<file path="src/rtl/mem_arb_pkg.sv">
// ============================================================================
// Module : mem_arb_pkg
// Shared types and constants for the two-port RAM access controller.
// Rev    : 1.0  initial release
// ============================================================================
`default_nettype none

package mem_arb_pkg;

    localparam int ADDR_W_DEF = 7;
    localparam int DATA_W_DEF = 8;

    localparam logic PORT_A = 1'b0;
    localparam logic PORT_B = 1'b1;

    typedef enum logic [1:0] {
        ST_IDLE   = 2'd0,
        ST_ACCESS = 2'd1,
        ST_DONE   = 2'd2
    } arb_state_t;

endpackage

`default_nettype wire

</file>
<file path="src/rtl/mem_arb_pick.sv">
// ============================================================================
// Module : mem_arb_pick
// Combinational two-way picker. Defining MEM_ARB_FIXED_PRI_EN makes port A
// win every contention and removes the pointer input.
// Rev    : 1.0  initial release
// ============================================================================
`default_nettype none

module mem_arb_pick
    import mem_arb_pkg::*;
(
    input  logic req_a,
    input  logic req_b,
`ifndef MEM_ARB_FIXED_PRI_EN
    input  logic pointer,
`endif
    output logic valid,
    output logic winner
);

    assign valid = req_a | req_b;

`ifdef MEM_ARB_FIXED_PRI_EN
    assign winner = req_a ? PORT_A : PORT_B;
`else
    // On contention the pointer decides; otherwise the lone requester wins.
    assign winner = (req_a && req_b) ? pointer :
                    (req_b ? PORT_B : PORT_A);
`endif

endmodule

`default_nettype wire

</file>
<file path="src/rtl/mem_arbiter.sv">
// ============================================================================
// Module : mem_arbiter
// Two-port access controller for a negedge-clocked single-port RAM. One
// transaction every three cycles; MEM_ARB_FIXED_PRI_EN selects fixed priority.
// Rev    : 1.0  initial release
// ============================================================================
`default_nettype none

module mem_arbiter
    import mem_arb_pkg::*;
#(
    parameter int ADDR_W = ADDR_W_DEF,
    parameter int DATA_W = DATA_W_DEF
) (
    input  logic              clock,
    input  logic              reset,
    input  logic              a_req,
    input  logic              a_we,
    input  logic [ADDR_W-1:0] a_addr,
    input  logic [DATA_W-1:0] a_wdata,
    output logic              a_ack,
    output logic [DATA_W-1:0] a_rdata,
    input  logic              b_req,
    input  logic              b_we,
    input  logic [ADDR_W-1:0] b_addr,
    input  logic [DATA_W-1:0] b_wdata,
    output logic              b_ack,
    output logic [DATA_W-1:0] b_rdata,
    output logic              mem_cs,
    output logic              mem_we,
    output logic [ADDR_W-1:0] mem_address,
    output logic [DATA_W-1:0] mem_data_in,
    input  logic [DATA_W-1:0] mem_data_out,
    output logic              busy,
    output logic              grant_b
);

    arb_state_t        r_state;
    logic              r_mem_cs;
    logic              r_mem_we;
    logic [ADDR_W-1:0] r_mem_address;
    logic [DATA_W-1:0] r_mem_data_in;
    logic              r_a_ack;
    logic              r_b_ack;
    logic [DATA_W-1:0] r_a_rdata;
    logic [DATA_W-1:0] r_b_rdata;
    logic              r_busy;
    logic              r_grant_b;

    logic              w_valid;
    logic              w_winner;

`ifndef MEM_ARB_FIXED_PRI_EN
    logic              r_rr_ptr;
`endif

    mem_arb_pick u_pick (
        .req_a   (a_req),
        .req_b   (b_req),
`ifndef MEM_ARB_FIXED_PRI_EN
        .pointer (r_rr_ptr),
`endif
        .valid   (w_valid),
        .winner  (w_winner)
    );

    always_ff @(posedge clock) begin
        if (reset) begin
            r_state       <= ST_IDLE;
            r_mem_cs      <= 1'b0;
            r_mem_we      <= 1'b0;
            r_mem_address <= '0;
            r_mem_data_in <= '0;
            r_a_ack       <= 1'b0;
            r_b_ack       <= 1'b0;
            r_a_rdata     <= '0;
            r_b_rdata     <= '0;
            r_busy        <= 1'b0;
            r_grant_b     <= PORT_A;
`ifndef MEM_ARB_FIXED_PRI_EN
            r_rr_ptr      <= PORT_A;
`endif
        end else begin
            case (r_state)
                ST_IDLE: begin
                    if (w_valid) begin
                        r_mem_cs  <= 1'b1;
                        r_busy    <= 1'b1;
                        r_grant_b <= w_winner;
                        r_state   <= ST_ACCESS;
`ifndef MEM_ARB_FIXED_PRI_EN
                        r_rr_ptr  <= ~w_winner;
`endif
                        if (w_winner == PORT_B) begin
                            r_mem_we      <= b_we;
                            r_mem_address <= b_addr;
                            r_mem_data_in <= b_wdata;
                        end else begin
                            r_mem_we      <= a_we;
                            r_mem_address <= a_addr;
                            r_mem_data_in <= a_wdata;
                        end
                    end
                end

                ST_ACCESS: begin
                    // RAM acted on the negedge just passed; its read data is settled.
                    r_mem_cs <= 1'b0;
                    r_mem_we <= 1'b0;
                    r_state  <= ST_DONE;
                    if (r_grant_b == PORT_B) begin
                        r_b_ack <= 1'b1;
                        if (!r_mem_we) begin
                            r_b_rdata <= mem_data_out;
                        end
                    end else begin
                        r_a_ack <= 1'b1;
                        if (!r_mem_we) begin
                            r_a_rdata <= mem_data_out;
                        end
                    end
                end

                ST_DONE: begin
                    // Turnaround cycle: requests are not sampled here.
                    r_a_ack <= 1'b0;
                    r_b_ack <= 1'b0;
                    r_busy  <= 1'b0;
                    r_state <= ST_IDLE;
                end

                default: begin
                    r_state  <= ST_IDLE;
                    r_mem_cs <= 1'b0;
                    r_mem_we <= 1'b0;
                    r_a_ack  <= 1'b0;
                    r_b_ack  <= 1'b0;
                    r_busy   <= 1'b0;
                end
            endcase
        end
    end

    assign mem_cs      = r_mem_cs;
    assign mem_we      = r_mem_we;
    assign mem_address = r_mem_address;
    assign mem_data_in = r_mem_data_in;
    assign a_ack       = r_a_ack;
    assign b_ack       = r_b_ack;
    assign a_rdata     = r_a_rdata;
    assign b_rdata     = r_b_rdata;
    assign busy        = r_busy;
    assign grant_b     = r_grant_b;

endmodule

`default_nettype wire

</file>
<file path="config.mk">
export PLATFORM = ihp-sg13g2
export DESIGN_NAME = mem_arbiter
export DESIGN_NICKNAME = d
export VERILOG_FILES = /design/src/rtl/mem_arb_pkg.sv /design/src/rtl/mem_arb_pick.sv /design/src/rtl/mem_arbiter.sv
export SDC_FILE = /design/constraint.sdc
export NUM_CORES = 1
export LEC_CHECK = 0
export BUFFER_PORTS_ARGS = -buffer_cell sg13g2_buf_2
export CAP_MARGIN = 20
export CORE_ASPECT_RATIO = 0.9
export CORE_MARGIN = 24
export CORE_UTILIZATION = 45
export CTS_BUF_LIST = sg13g2_buf_4
export CTS_CLUSTER_DIAMETER = 80
export CTS_CLUSTER_SIZE = 8
export DETAILED_ROUTE_END_ITERATION = 12
export MAX_ROUTING_LAYER = Metal4
export PLACE_DENSITY = 0.8
export REMOVE_ABC_BUFFERS = 1
export SYNTH_ARGS = -nofsm -noshare
export SYNTH_HDL_FRONTEND = slang
export SYNTH_SLANG_ARGS = --single-unit
</file>
<file path="constraint.sdc">
create_clock -name clock -period 2.72 [get_ports clock]
set_input_delay 0.408 -clock clock [delete_from_list [all_inputs] [get_ports clock]]
set_output_delay 0.408 -clock clock [all_outputs]
set_load 0.05 [all_outputs]
</file>
==> results of run 1 <==
## stage by stage
stage / util / setup WS [ns]
2_1_floorplan: - / 1.45
3_3_place_gp: 0.617 / 1.37
3_5_place_dp: 0.617 / 1.32
4_1_cts: 0.637 / 1.44
5_1_grt: 0.637 / 1.32
6_report: 0.637 / 1.44
## cells by family (layout without fill, tap and decap cells)
group | Yosys count | in the layout | synth area share
DFF | 40 | 40 | 0.594
and+or+nand+nor | 65 | 65 | 0.168
buffers and inverters | 16 | 107 | 0.0749
AOI/OAI and AO/OA | 55 | 55 | 0.160
other | 1 | 40 | 0.00220
## layout by cell type, fill, tap and decap left out
master    count
buf_2        80
dfrbpq_1     40
tiehi        40
a21oi_1      37
nand2_1      35
nand2b_1     17
a22oi_1      16
buf_1        15
buf_4         9
nor3_1        4
nor2b_1       3
nor2_1        2
and3_1        2
o21ai_1       2
inv_1         2
nor4_2        2
inv_4         1
## state kept, by name (all words and copies together), names as in the netlist
name,flops
b_ack,1
mem_data_in,8
grant_b,1
mem_we,1
mem_cs,1
b_rdata,8
a_rdata,8
a_ack,1
r_state,2
r_rr_ptr,1
busy,1
mem_address,7
## routing by layer
metal   vias to the layer above  track usage
Metal1                      860            -
Metal2                      685        0.169
Metal3                       23       0.0801
Metal4                        0            0
Metal5                        -            -
## power by group through the flow
stage               Clock [mW]  Sequential [mW]  Combinational [mW]
finish                   0.241            0.862               0.195
global route             0.270            0.865               0.213
CTS                      0.247            0.863               0.196
detailed placement           0            0.872               0.196
global placement             0            0.870               0.193
floorplan                    0            0.928              0.0584
## synth_stat cells
master / number
dfrbpq_1: 40
a21oi_1: 37
nand2_1: 35
nand2b_1: 17
a22oi_1: 16
buf_8: 8
buf_1: 5
nor3_1: 4
nor2b_1: 3
and3_1: 2
inv_1: 2
nor2_1: 2
nor4_2: 2
o21ai_1: 2
inv_4: 1
tiehi: 1
## cell type report
class / count / area share
clock buffers: 9 / 0.0302
multi-input cells: 120 / 0.251
repair buffers: 95 / 0.193
inverters: 3 / 0.00504
flip-flops and latches: 40 / 0.454
tie cells: 40 / 0.0672
## worst min-delay path: stages (launching register included)
cell and delay, ns:
dfrbpq_1 0.18, a21oi_1 0.05, nor3_1 0.04
## path summary, 6_finish.rpt
check                                 from              to  cells after the start
worst max-delay path            r_state[1]  mem_address[6]                      6
worst min-delay path                 b_ack           b_ack                      2
worst max register to register  r_state[1]  mem_address[6]                      6
worst min register to register       b_ack           b_ack                      2
==> flow_summary.toml, run 1 <==
[floorplan]
core.rowCount = 20
io_pins = 81
nWellTaps = 0
initial_utilization = 0.486
core_um2 = 6790
die_h_um = 129
die_w_um = 138
dieArea_um2 = 17900

[synthesis]
seq_area_frac_synth = 0.594
yosysTopAreaCell = "dfrbpq_1"
synth_cells = 177
synth.cell_area_um2 = 3300
synth_top_cell_area_share = 0.594
yosysWarnings = 1
synth_area_leaders = "dfrbpq_1 59%, a21oi_1 10%, nand2_1 7.7%, buf_8 5.7%, a22oi_1 5.3%"
ys_ff_latch = 40
avgSynthCellArea_um2 = 18.6
yosysUniqueCellTypes = 16

[placement]
dpl_cell_area_um2 = 4190
routabilityCongestion = 0.620
io_buffers = 80
post-dp-hpwl_mm = 6.44
dp_cells = 298

[layout]
seq_area_um2 = 1960
multi_input_area_um2 = 1080
final_area_um2 = 4320
nets = 353
fillers = 363
areaGrowthSynthToFinish_pct = 31.0
final_cells = 307
drive_above_1_share = 0.300
diodes = 0

[global_route]
antenna_found_initial = 0
grt_max_degree = 9
grt-ovfl-total = 0
grt_first_pass_wirelength_mm = 11.3
grt_usage = 0.0826
grt_pass1_vias = 1670

[timing]
grt_setup_unrepaired = "no"
max_clock_freq_mhz = 782
skew_ns = 0.00584
max-slew-margin-rel = 0.872
fin_crit_ns = 1.28
worst_slew_pin_slew_ns = 0.322
hold_ws_ns = 0.300
fin_crit_sh = 0.470
tns_ns = 0
drv_slew = 0
drv_fanout = 0
hold_viol_final = 0
setup_viol = 0

[power]
clockPowerShare = 0.185
p_sw_mw = 0.264
p_leak_nw = 174
peakVddDrop_mv = 2.26
switching_share = 0.203
total_power_mw = 1.30
p_per_area_nw_per_um2 = 301
pwr-share-comb = 0.150
p_seq_frac = 0.664
p_int_mw = 1.03

[setup_path]
path_cells = "nor2_1, and3_1, buf_1, buf_1, a22oi_1, a21oi_1"
critPathArrivalTime_ns = 1.37
critical_path_buf_inv_count = 2
worst_setup_path_end_kind = "register"
cp.required_ns = 2.81
critical-path-top-delay-family = "buffers and inverters"
r2r_setup_slack_ns = 1.44
cp_max_fo = 8
crit_type = "register to register"
crit_top_cell = "buf_1"
crit_slowest_cell = "dfrbpq_1"
start_kind = "register"
slowest_delay_ns = 0.25

[detailed_routing]
viasPerCell = 5.11
highest_layer = "Metal4"
drt-total-wl_mm = 7.59
drtIter0Drc = 82
vias = 1568
drc = 0
wl_metal4_um = 71
metal2_length_mm = 4.81
wl_per_cell_um = 24.7
drtPass1Iterations = 4
wl_metal3_mm = 2.70
ant_nets = 0

[status]
status = "finished clean"

[clock_network]
insertion_delay_ns = 0.22
clk_pin_slew_ns = 0.04
cts_sinks = 40
cts_buffers = 9
clock_path_buffers = 2
cts_resized = 0
ctsHoldBuffers = 0
clock-root-buffer = "buf_4"
cts_setup_buffers = 0
htree_num_levels = 3
cts_tree = "done"

[run]
maxCapViolations = 0

[min_path]
hold_class = "register to register"
(Power assumes the default switching activity.)
==> run 2, diff against run 1 <==
--- a/config.mk
+++ b/config.mk
@@ -5,6 +5,7 @@
 export SDC_FILE = /design/constraint.sdc
 export NUM_CORES = 1
 export LEC_CHECK = 0
+export ABC_AREA = 1
 export BUFFER_PORTS_ARGS = -buffer_cell sg13g2_buf_2
 export CAP_MARGIN = 20
 export CORE_ASPECT_RATIO = 0.9
@@ -15,7 +16,7 @@
 export CTS_CLUSTER_SIZE = 8
 export DETAILED_ROUTE_END_ITERATION = 12
 export MAX_ROUTING_LAYER = Metal4
-export PLACE_DENSITY = 0.8
+export PLACE_DENSITY = 0.79
 export REMOVE_ABC_BUFFERS = 1
 export SYNTH_ARGS = -nofsm -noshare
 export SYNTH_HDL_FRONTEND = slang
==> constraint.sdc (replaced) <==
create_clock -name clock -period 1.3 [get_ports clock]
set_input_delay 0.195 -clock clock [delete_from_list [all_inputs] [get_ports clock]]
set_output_delay 0.195 -clock clock [all_outputs]
set_load 0.05 [all_outputs]
==> run 2 against run 1 <==
  * Combinational power grew to 2.5 times the previous value
  * Final area is 9.8% higher
  * Non-clock buffer count increased by 4
  * First-iteration DRC count grew 7.3%
  * Synthesized cell count rose by 31%
  * Sequential cell count stayed put
  * Die area is 5.6% higher
  * Clock-buffer cell count is the same
  * Maximum frequency increased by 13%
  * Critical path depth rose by 1
==> flow_summary.toml, run 2 <==
[clock_network]
ctsHoldBuffers = 0
cts_buffers = 9
htree_num_levels = 3
cts_sinks = 40
cts_resized = 0
insertion_delay_ns = 0.23
clk_pin_slew_ns = 0.04
cts_tree = "done"
cts_setup_buffers = 0
clock_path_buffers = 2
clock-root-buffer = "buf_4"

[setup_path]
timing.rr.start = "r_state[1]"
critPathArrivalTime_ns = 1.24
rr_worst_depth = 7
critical_path_buf_inv_count = 1
path_cells = "nor2_2, nor2b_2, nand2_2, buf_2, nor2b_2, nor2_1, nor2_2"
slowest_delay_ns = 0.23
crit_end = "mem_address[4]"
reg2reg_to = "mem_address[4]"
worst-path-stages = 7
worst_setup_path_end_kind = "register"
crit_start = "r_state[1]"
critical-path-top-delay-family = "simple AND/OR/NAND/NOR gates"
cp.required_ns = 1.41
r2r_setup_slack_ns = 0.17
cp_max_fo = 8
start_kind = "register"
crit_type = "register to register"
crit_slowest_cell = "dfrbpq_1"

[timing]
fin_crit_ns = 1.13
max-slew-margin-rel = 0.910
drv_fanout = 0
tns_ns = 0
max_clock_freq_mhz = 886
worst_slew_pin_slew_ns = 0.225
skew_ns = 0.00416
setup_viol = 0
fin_crit_sh = 0.868
hold_viol_final = 0
drv_slew = 0
grt_setup_unrepaired = "no"

[floorplan]
die_h_um = 133
core_um2 = 7470
core.rowCount = 21
io_pins = 81
initial_utilization = 0.481
dieArea_um2 = 18900
die_w_um = 142
nWellTaps = 0

[run]
maxCapViolations = 0

[placement]
io_buffers = 80
dp_cells = 357
post-dp-hpwl_mm = 6.69
routabilityCongestion = 0.647

[synthesis]
synthTopCellsByCount = "48 x nand2_1, 40 x dfrbpq_1, 28 x a21oi_1"
yosysTopAreaCell = "dfrbpq_1"
synth_cells = 232
synth.cell_area_um2 = 3590
yosysWarnings = 1
avgSynthCellArea_um2 = 15.5
synth.most_common_cell = "nand2_1"
synth_top_cell_area_share = 0.546
synth_area_leaders = "dfrbpq_1 55%, nand2_1 9.7%, a21oi_1 7.1%, o21ai_1 4.8%, nand3_1 4.0%"
yosysUniqueCellTypes = 18
ys.flop_type = "dfrbpq_1"
ys_ff_latch = 40
seq_area_frac_synth = 0.546

[status]
status = "finished clean"

[detailed_routing]
viasPerCell = 4.83
drt-total-wl_mm = 7.93
drtIter0Drc = 88
ant_nets = 0
vias = 1768
drc = 0
wl_per_cell_um = 21.7
drtPass1Iterations = 4

[power]
peakVddDrop_mv = 12.9
p_per_area_nw_per_um2 = 595
p_leak_nw = 193

[layout]
diodes = 0
final_cells = 366
fillers = 406
nets = 412
drive_above_1_share = 0.325
multi_input_area_um2 = 1380
final_common_cell = "buf_2"
utilization = 0.635
layout_common_cells = "83 x buf_2, 48 x nand2_1, 40 x dfrbpq_1, 40 x tiehi, 28 x a21oi_1"
seq_area_um2 = 1960
areaGrowthSynthToFinish_pct = 32.2

[global_route]
grt-ovfl-total = 0
grt_first_pass_wirelength_mm = 12.3
grt_max_degree = 9
grt_pass1_vias = 1894
antenna_found_initial = 0
grt_usage = 0.0832

[min_path]
hold_class = "input pin to register"
holdPathStages = 2
-- run 2: cell count changes after synthesis, sizes merged, moves of 8 or more --
cell	delta
inv	+19
nand2	+17
o21ai	+17
nor2b	+8
nor2	+24
nand2b	-16
nand3	+16
a21oi	-9
a22oi	-16
-- run 2: layout make-up --
| cell class | count | area share |
|---|---|---|
| sequential | 40 | 0.413 |
| multi-input combinational | 156 | 0.290 |
| clock buffer | 9 | 0.0275 |
| timing repair buffer | 99 | 0.183 |
| tie | 40 | 0.0612 |
| inverter | 22 | 0.0252 |
-- run 2: kinds of logic (layout without fill, tap and decap cells) --
kind of cell,Yosys count,after routing,synth area share
and+or+nand+nor,109,109,0.264
AOI/OAI and AO/OA,47,47,0.119
DFF,40,40,0.546
buffers and inverters,35,130,0.0688
other,1,40,0.00202
-- run 2: where the power goes --
group	internal (mW)	switching (mW)
Sequential	1.78	0.0315
Combinational	0.162	0.331
Clock	0.253	0.262
Total	2.20	0.625
-- run 2: stage by stage --
step | worst slack [ns] | power, mW | hold WS (ns) | cell area [um2]
2_1_floorplan | 0.180 | 2.14 | 0.248 | 3740
3_3_place_gp | 0.232 | 2.32 | 0.275 | 4610
3_5_place_dp | 0.167 | 2.33 | 0.280 | 4610
4_1_cts | 0.159 | 2.85 | 0.163 | 4740
5_1_grt | 0.0671 | 2.95 | 0.162 | 4740
6_report | 0.172 | 2.82 | 0.162 | 4740
-- run 2: worst reg2reg max path, stage delays in order (launching register included) --
cell	delay, ns
dfrbpq_1	0.23
nor2_2	0.14
nor2b_2	0.21
nand2_2	0.11
buf_2	0.17
nor2b_2	0.07
nor2_1	0.05
nor2_2	0.04
-- run 2: layer usage --
metal | wire length, um | share of wire | global-route usage | vias to the layer above
Metal1 | - | - | - | 1002
Metal2 | 4870 | 0.61 | 0.168 | 739
Metal3 | 2880 | 0.36 | 0.0823 | 27
Metal4 | 177 | 0.022 | 0 | 0
Metal5 | 0 | 0 | - | -
-- run 2: worst min-delay path by stage --
stage / end / startpoint
2_1_floorplan: b_ack / reset
3_3_place_gp: a_rdata[6] / a_rdata[6]
3_5_place_dp: a_rdata[2] / a_rdata[2]
4_1_cts: r_state[0] / reset
5_1_grt: a_rdata[1] / mem_data_out[1]
6_report: r_state[0] / reset
==> run 3, diff against run 2 <==
--- a/config.mk
+++ b/config.mk
@@ -16,8 +16,9 @@
 export CTS_CLUSTER_SIZE = 8
 export DETAILED_ROUTE_END_ITERATION = 12
 export MAX_ROUTING_LAYER = Metal4
-export PLACE_DENSITY = 0.79
+export PLACE_DENSITY = 0.78
 export REMOVE_ABC_BUFFERS = 1
 export SYNTH_ARGS = -nofsm -noshare
 export SYNTH_HDL_FRONTEND = slang
+export SYNTH_HIERARCHICAL = 1
 export SYNTH_SLANG_ARGS = --single-unit
==> run 3 against run 2 <==
  * First-iteration DRC count shrank 9.1%
  * Synthesized cell count increased by 9.5%
  * Global-route usage shrank 0.11 points
  * Maximum frequency rose by 5.8%
  * Total power grew 4.2%
  * Sequential power barely moved
  * Routed wire length rose by 5.0%
  * Worst setup slack improved by 0.061 ns
==> flow_summary.toml, run 3 <==
[status]
status = "finished clean"

[synthesis]
seq_area_frac_synth = 0.509
yosysUniqueCellTypes = 26
ys_ff_latch = 40
yosysWarnings = 4
synth-simple-area-share = 0.347
synth_top_cell_area_share = 0.509
yosysTopAreaCell = "dfrbpq_1"
ys.flop_type = "dfrbpq_1"
synth_cells = 254
synth_comb_area_leader = "simple AND/OR/NAND/NOR gates"
synth_xor_area_frac = 0
synth.most_common_cell = "nor2_1"
synthTopCellsByCount = "48 x nor2_1, 40 x dfrbpq_1, 39 x nand2_1"
synth_area_leaders = "dfrbpq_1 51%, nor2_1 9.1%, nand2_1 7.4%, nor3_2 4.2%, o21ai_1 4.2%"
avgSynthCellArea_um2 = 15.2
synth.area.mux_share = 0
synth_compound_area_frac = 0.0580
synth.cell_area_um2 = 3850

[setup_path]
path_cells = "buf_1, buf_2"
critical-path-top-delay-family = "buffers and inverters"
start_kind = "register"
critPathArrivalTime_ns = 0.87
worst_setup_path_end_kind = "output port"
cp.required_ns = 1.11
slowest_delay_ns = 0.28
crit_type = "register to output port"
crit_slowest_cell = "dfrbpq_1"
cp_max_fo = 8
critical_path_buf_inv_count = 2

[detailed_routing]
wl_per_cell_um = 21.3
vias = 1889
drtIter0Drc = 80
drt-total-wl_mm = 8.33
viasPerCell = 4.83
drc = 0
ant_nets = 0
drtPass1Iterations = 4

[floorplan]
dieArea_um2 = 19700
nWellTaps = 0
die_h_um = 136
io_pins = 81
initial_utilization = 0.475
core.rowCount = 22
die_w_um = 145
core_um2 = 8100

[clock_network]
insertion_delay_ns = 0.23
cts_setup_buffers = 0
cts_tree = "done"
cts_sinks = 40
ctsHoldBuffers = 0
clock-root-buffer = "buf_4"
clock_path_buffers = 2
cts_resized = 0
clk_pin_slew_ns = 0.04
htree_num_levels = 3
cts_buffers = 9

[global_route]
antenna_found_initial = 0
grt_pass1_vias = 1911
grt-ovfl-total = 0
grt_first_pass_wirelength_mm = 12.6
grt_usage = 0.0822
grt_max_degree = 9

[layout]
diodes = 0
fillers = 467
nets = 437
final_cells = 391
layout_common_cells = "80 x buf_2, 48 x nor2_1, 40 x dfrbpq_1, 40 x tiehi, 39 x nand2_1"
final_area_um2 = 5030
utilization = 0.621
final_common_cell = "buf_2"
drive_above_1_share = 0.320
areaGrowthSynthToFinish_pct = 30.8

[placement]
dpl_cell_area_um2 = 4900
dp_cells = 382
io_buffers = 80
post-dp-hpwl_mm = 7.01
routabilityCongestion = 0.638

[timing]
max_clock_freq_mhz = 938
hold_viol_final = 0
worst_slew_pin_slew_ns = 0.328
fin_crit_ns = 1.07
max-slew-margin-rel = 0.869
grt_setup_unrepaired = "no"
tns_ns = 0
drv_fanout = 0
fin_crit_sh = 0.821
skew_ns = 0.00409
drv_slew = 0
setup_viol = 0

[power]
peakVddDrop_mv = 4.61
p_per_area_nw_per_um2 = 585
pwr-share-comb = 0.199
p_seq_frac = 0.625
p_sw_mw = 0.690
clockPowerShare = 0.175
p_leak_nw = 213
switching_share = 0.234
p_int_mw = 2.25

[min_path]
hold_class = "input pin to register"

[run]
maxCapViolations = 0
run 3: changes by cell type in the layout (fill, tap and decap cells not counted), sizes merged, moves of 3 or more:
cell,previous run,this run
nor2,26,50
buf,108,111
nand4,0,8
a21oi,28,6
nor3,3,17
nand3,16,10
inv,22,31
nand2b,1,10
nand2,52,40
run 3: layout make-up:
class | instances | area (um2) | share of cell area
Clock buffer | 9 | 131 | 0.0259
Inverter | 31 | 194 | 0.0386
Multi-Input combinational cell | 169 | 1560 | 0.310
Sequential cell | 40 | 1960 | 0.389
Tie cell | 40 | 290 | 0.0577
Timing Repair Buffer | 102 | 902 | 0.179
run 3: final timing paths:
| path | end | slack [ns] | start | cells past startpoint |
|---|---|---|---|---|
| hold reg to reg | mem_cs | 0.30 | mem_cs | 2 |
| setup / recovery | grant_b | 0.23 | grant_b | 2 |
| setup reg to reg | grant_b | 0.30 | r_state[1] | 6 |
| hold / removal | mem_data_in[0] | 0.16 | reset | 2 |
run 3: cells by family (layout without fill, tap and decap cells):
| kind of cell | count (synthesis) | count (layout) |
|---|---|---|
| buffers and inverters | 44 | 142 |
| and+or+nand+nor | 145 | 145 |
| AOI/OAI and AO/OA | 24 | 24 |
| other | 1 | 40 |
| DFF | 40 | 40 |
run 3: metal layers:
metal / up-vias / routed length (um) / GRT usage
Metal2: 797 / 4780 / 0.158
Metal3: 26 / 3360 / 0.0869
Metal4: 0 / 191 / 0
Metal1: 1066 / - / -
Metal5: - / 0 / -
run 3: per-stage QoR:
step | hold WS, ns | worst slack [ns] | power [mW]
finish | 0.161 | 0.233 | 2.94
global route | 0.149 | 0.168 | 3.07
CTS | 0.153 | 0.228 | 2.97
detailed placement | 0.286 | 0.228 | 2.45
global placement | 0.295 | 0.254 | 2.44
floorplan | 0.248 | 0.0568 | 2.23
run 3: power groups by stage:
stage / clock network [mW] / registers [mW] / logic [mW]
final: 0.516 / 1.84 / 0.586
after global routing: 0.581 / 1.85 / 0.641
after CTS: 0.535 / 1.84 / 0.593
after detailed placement: 0 / 1.86 / 0.590
after global placement: 0 / 1.86 / 0.578
after floorplan: 0 / 2.02 / 0.213
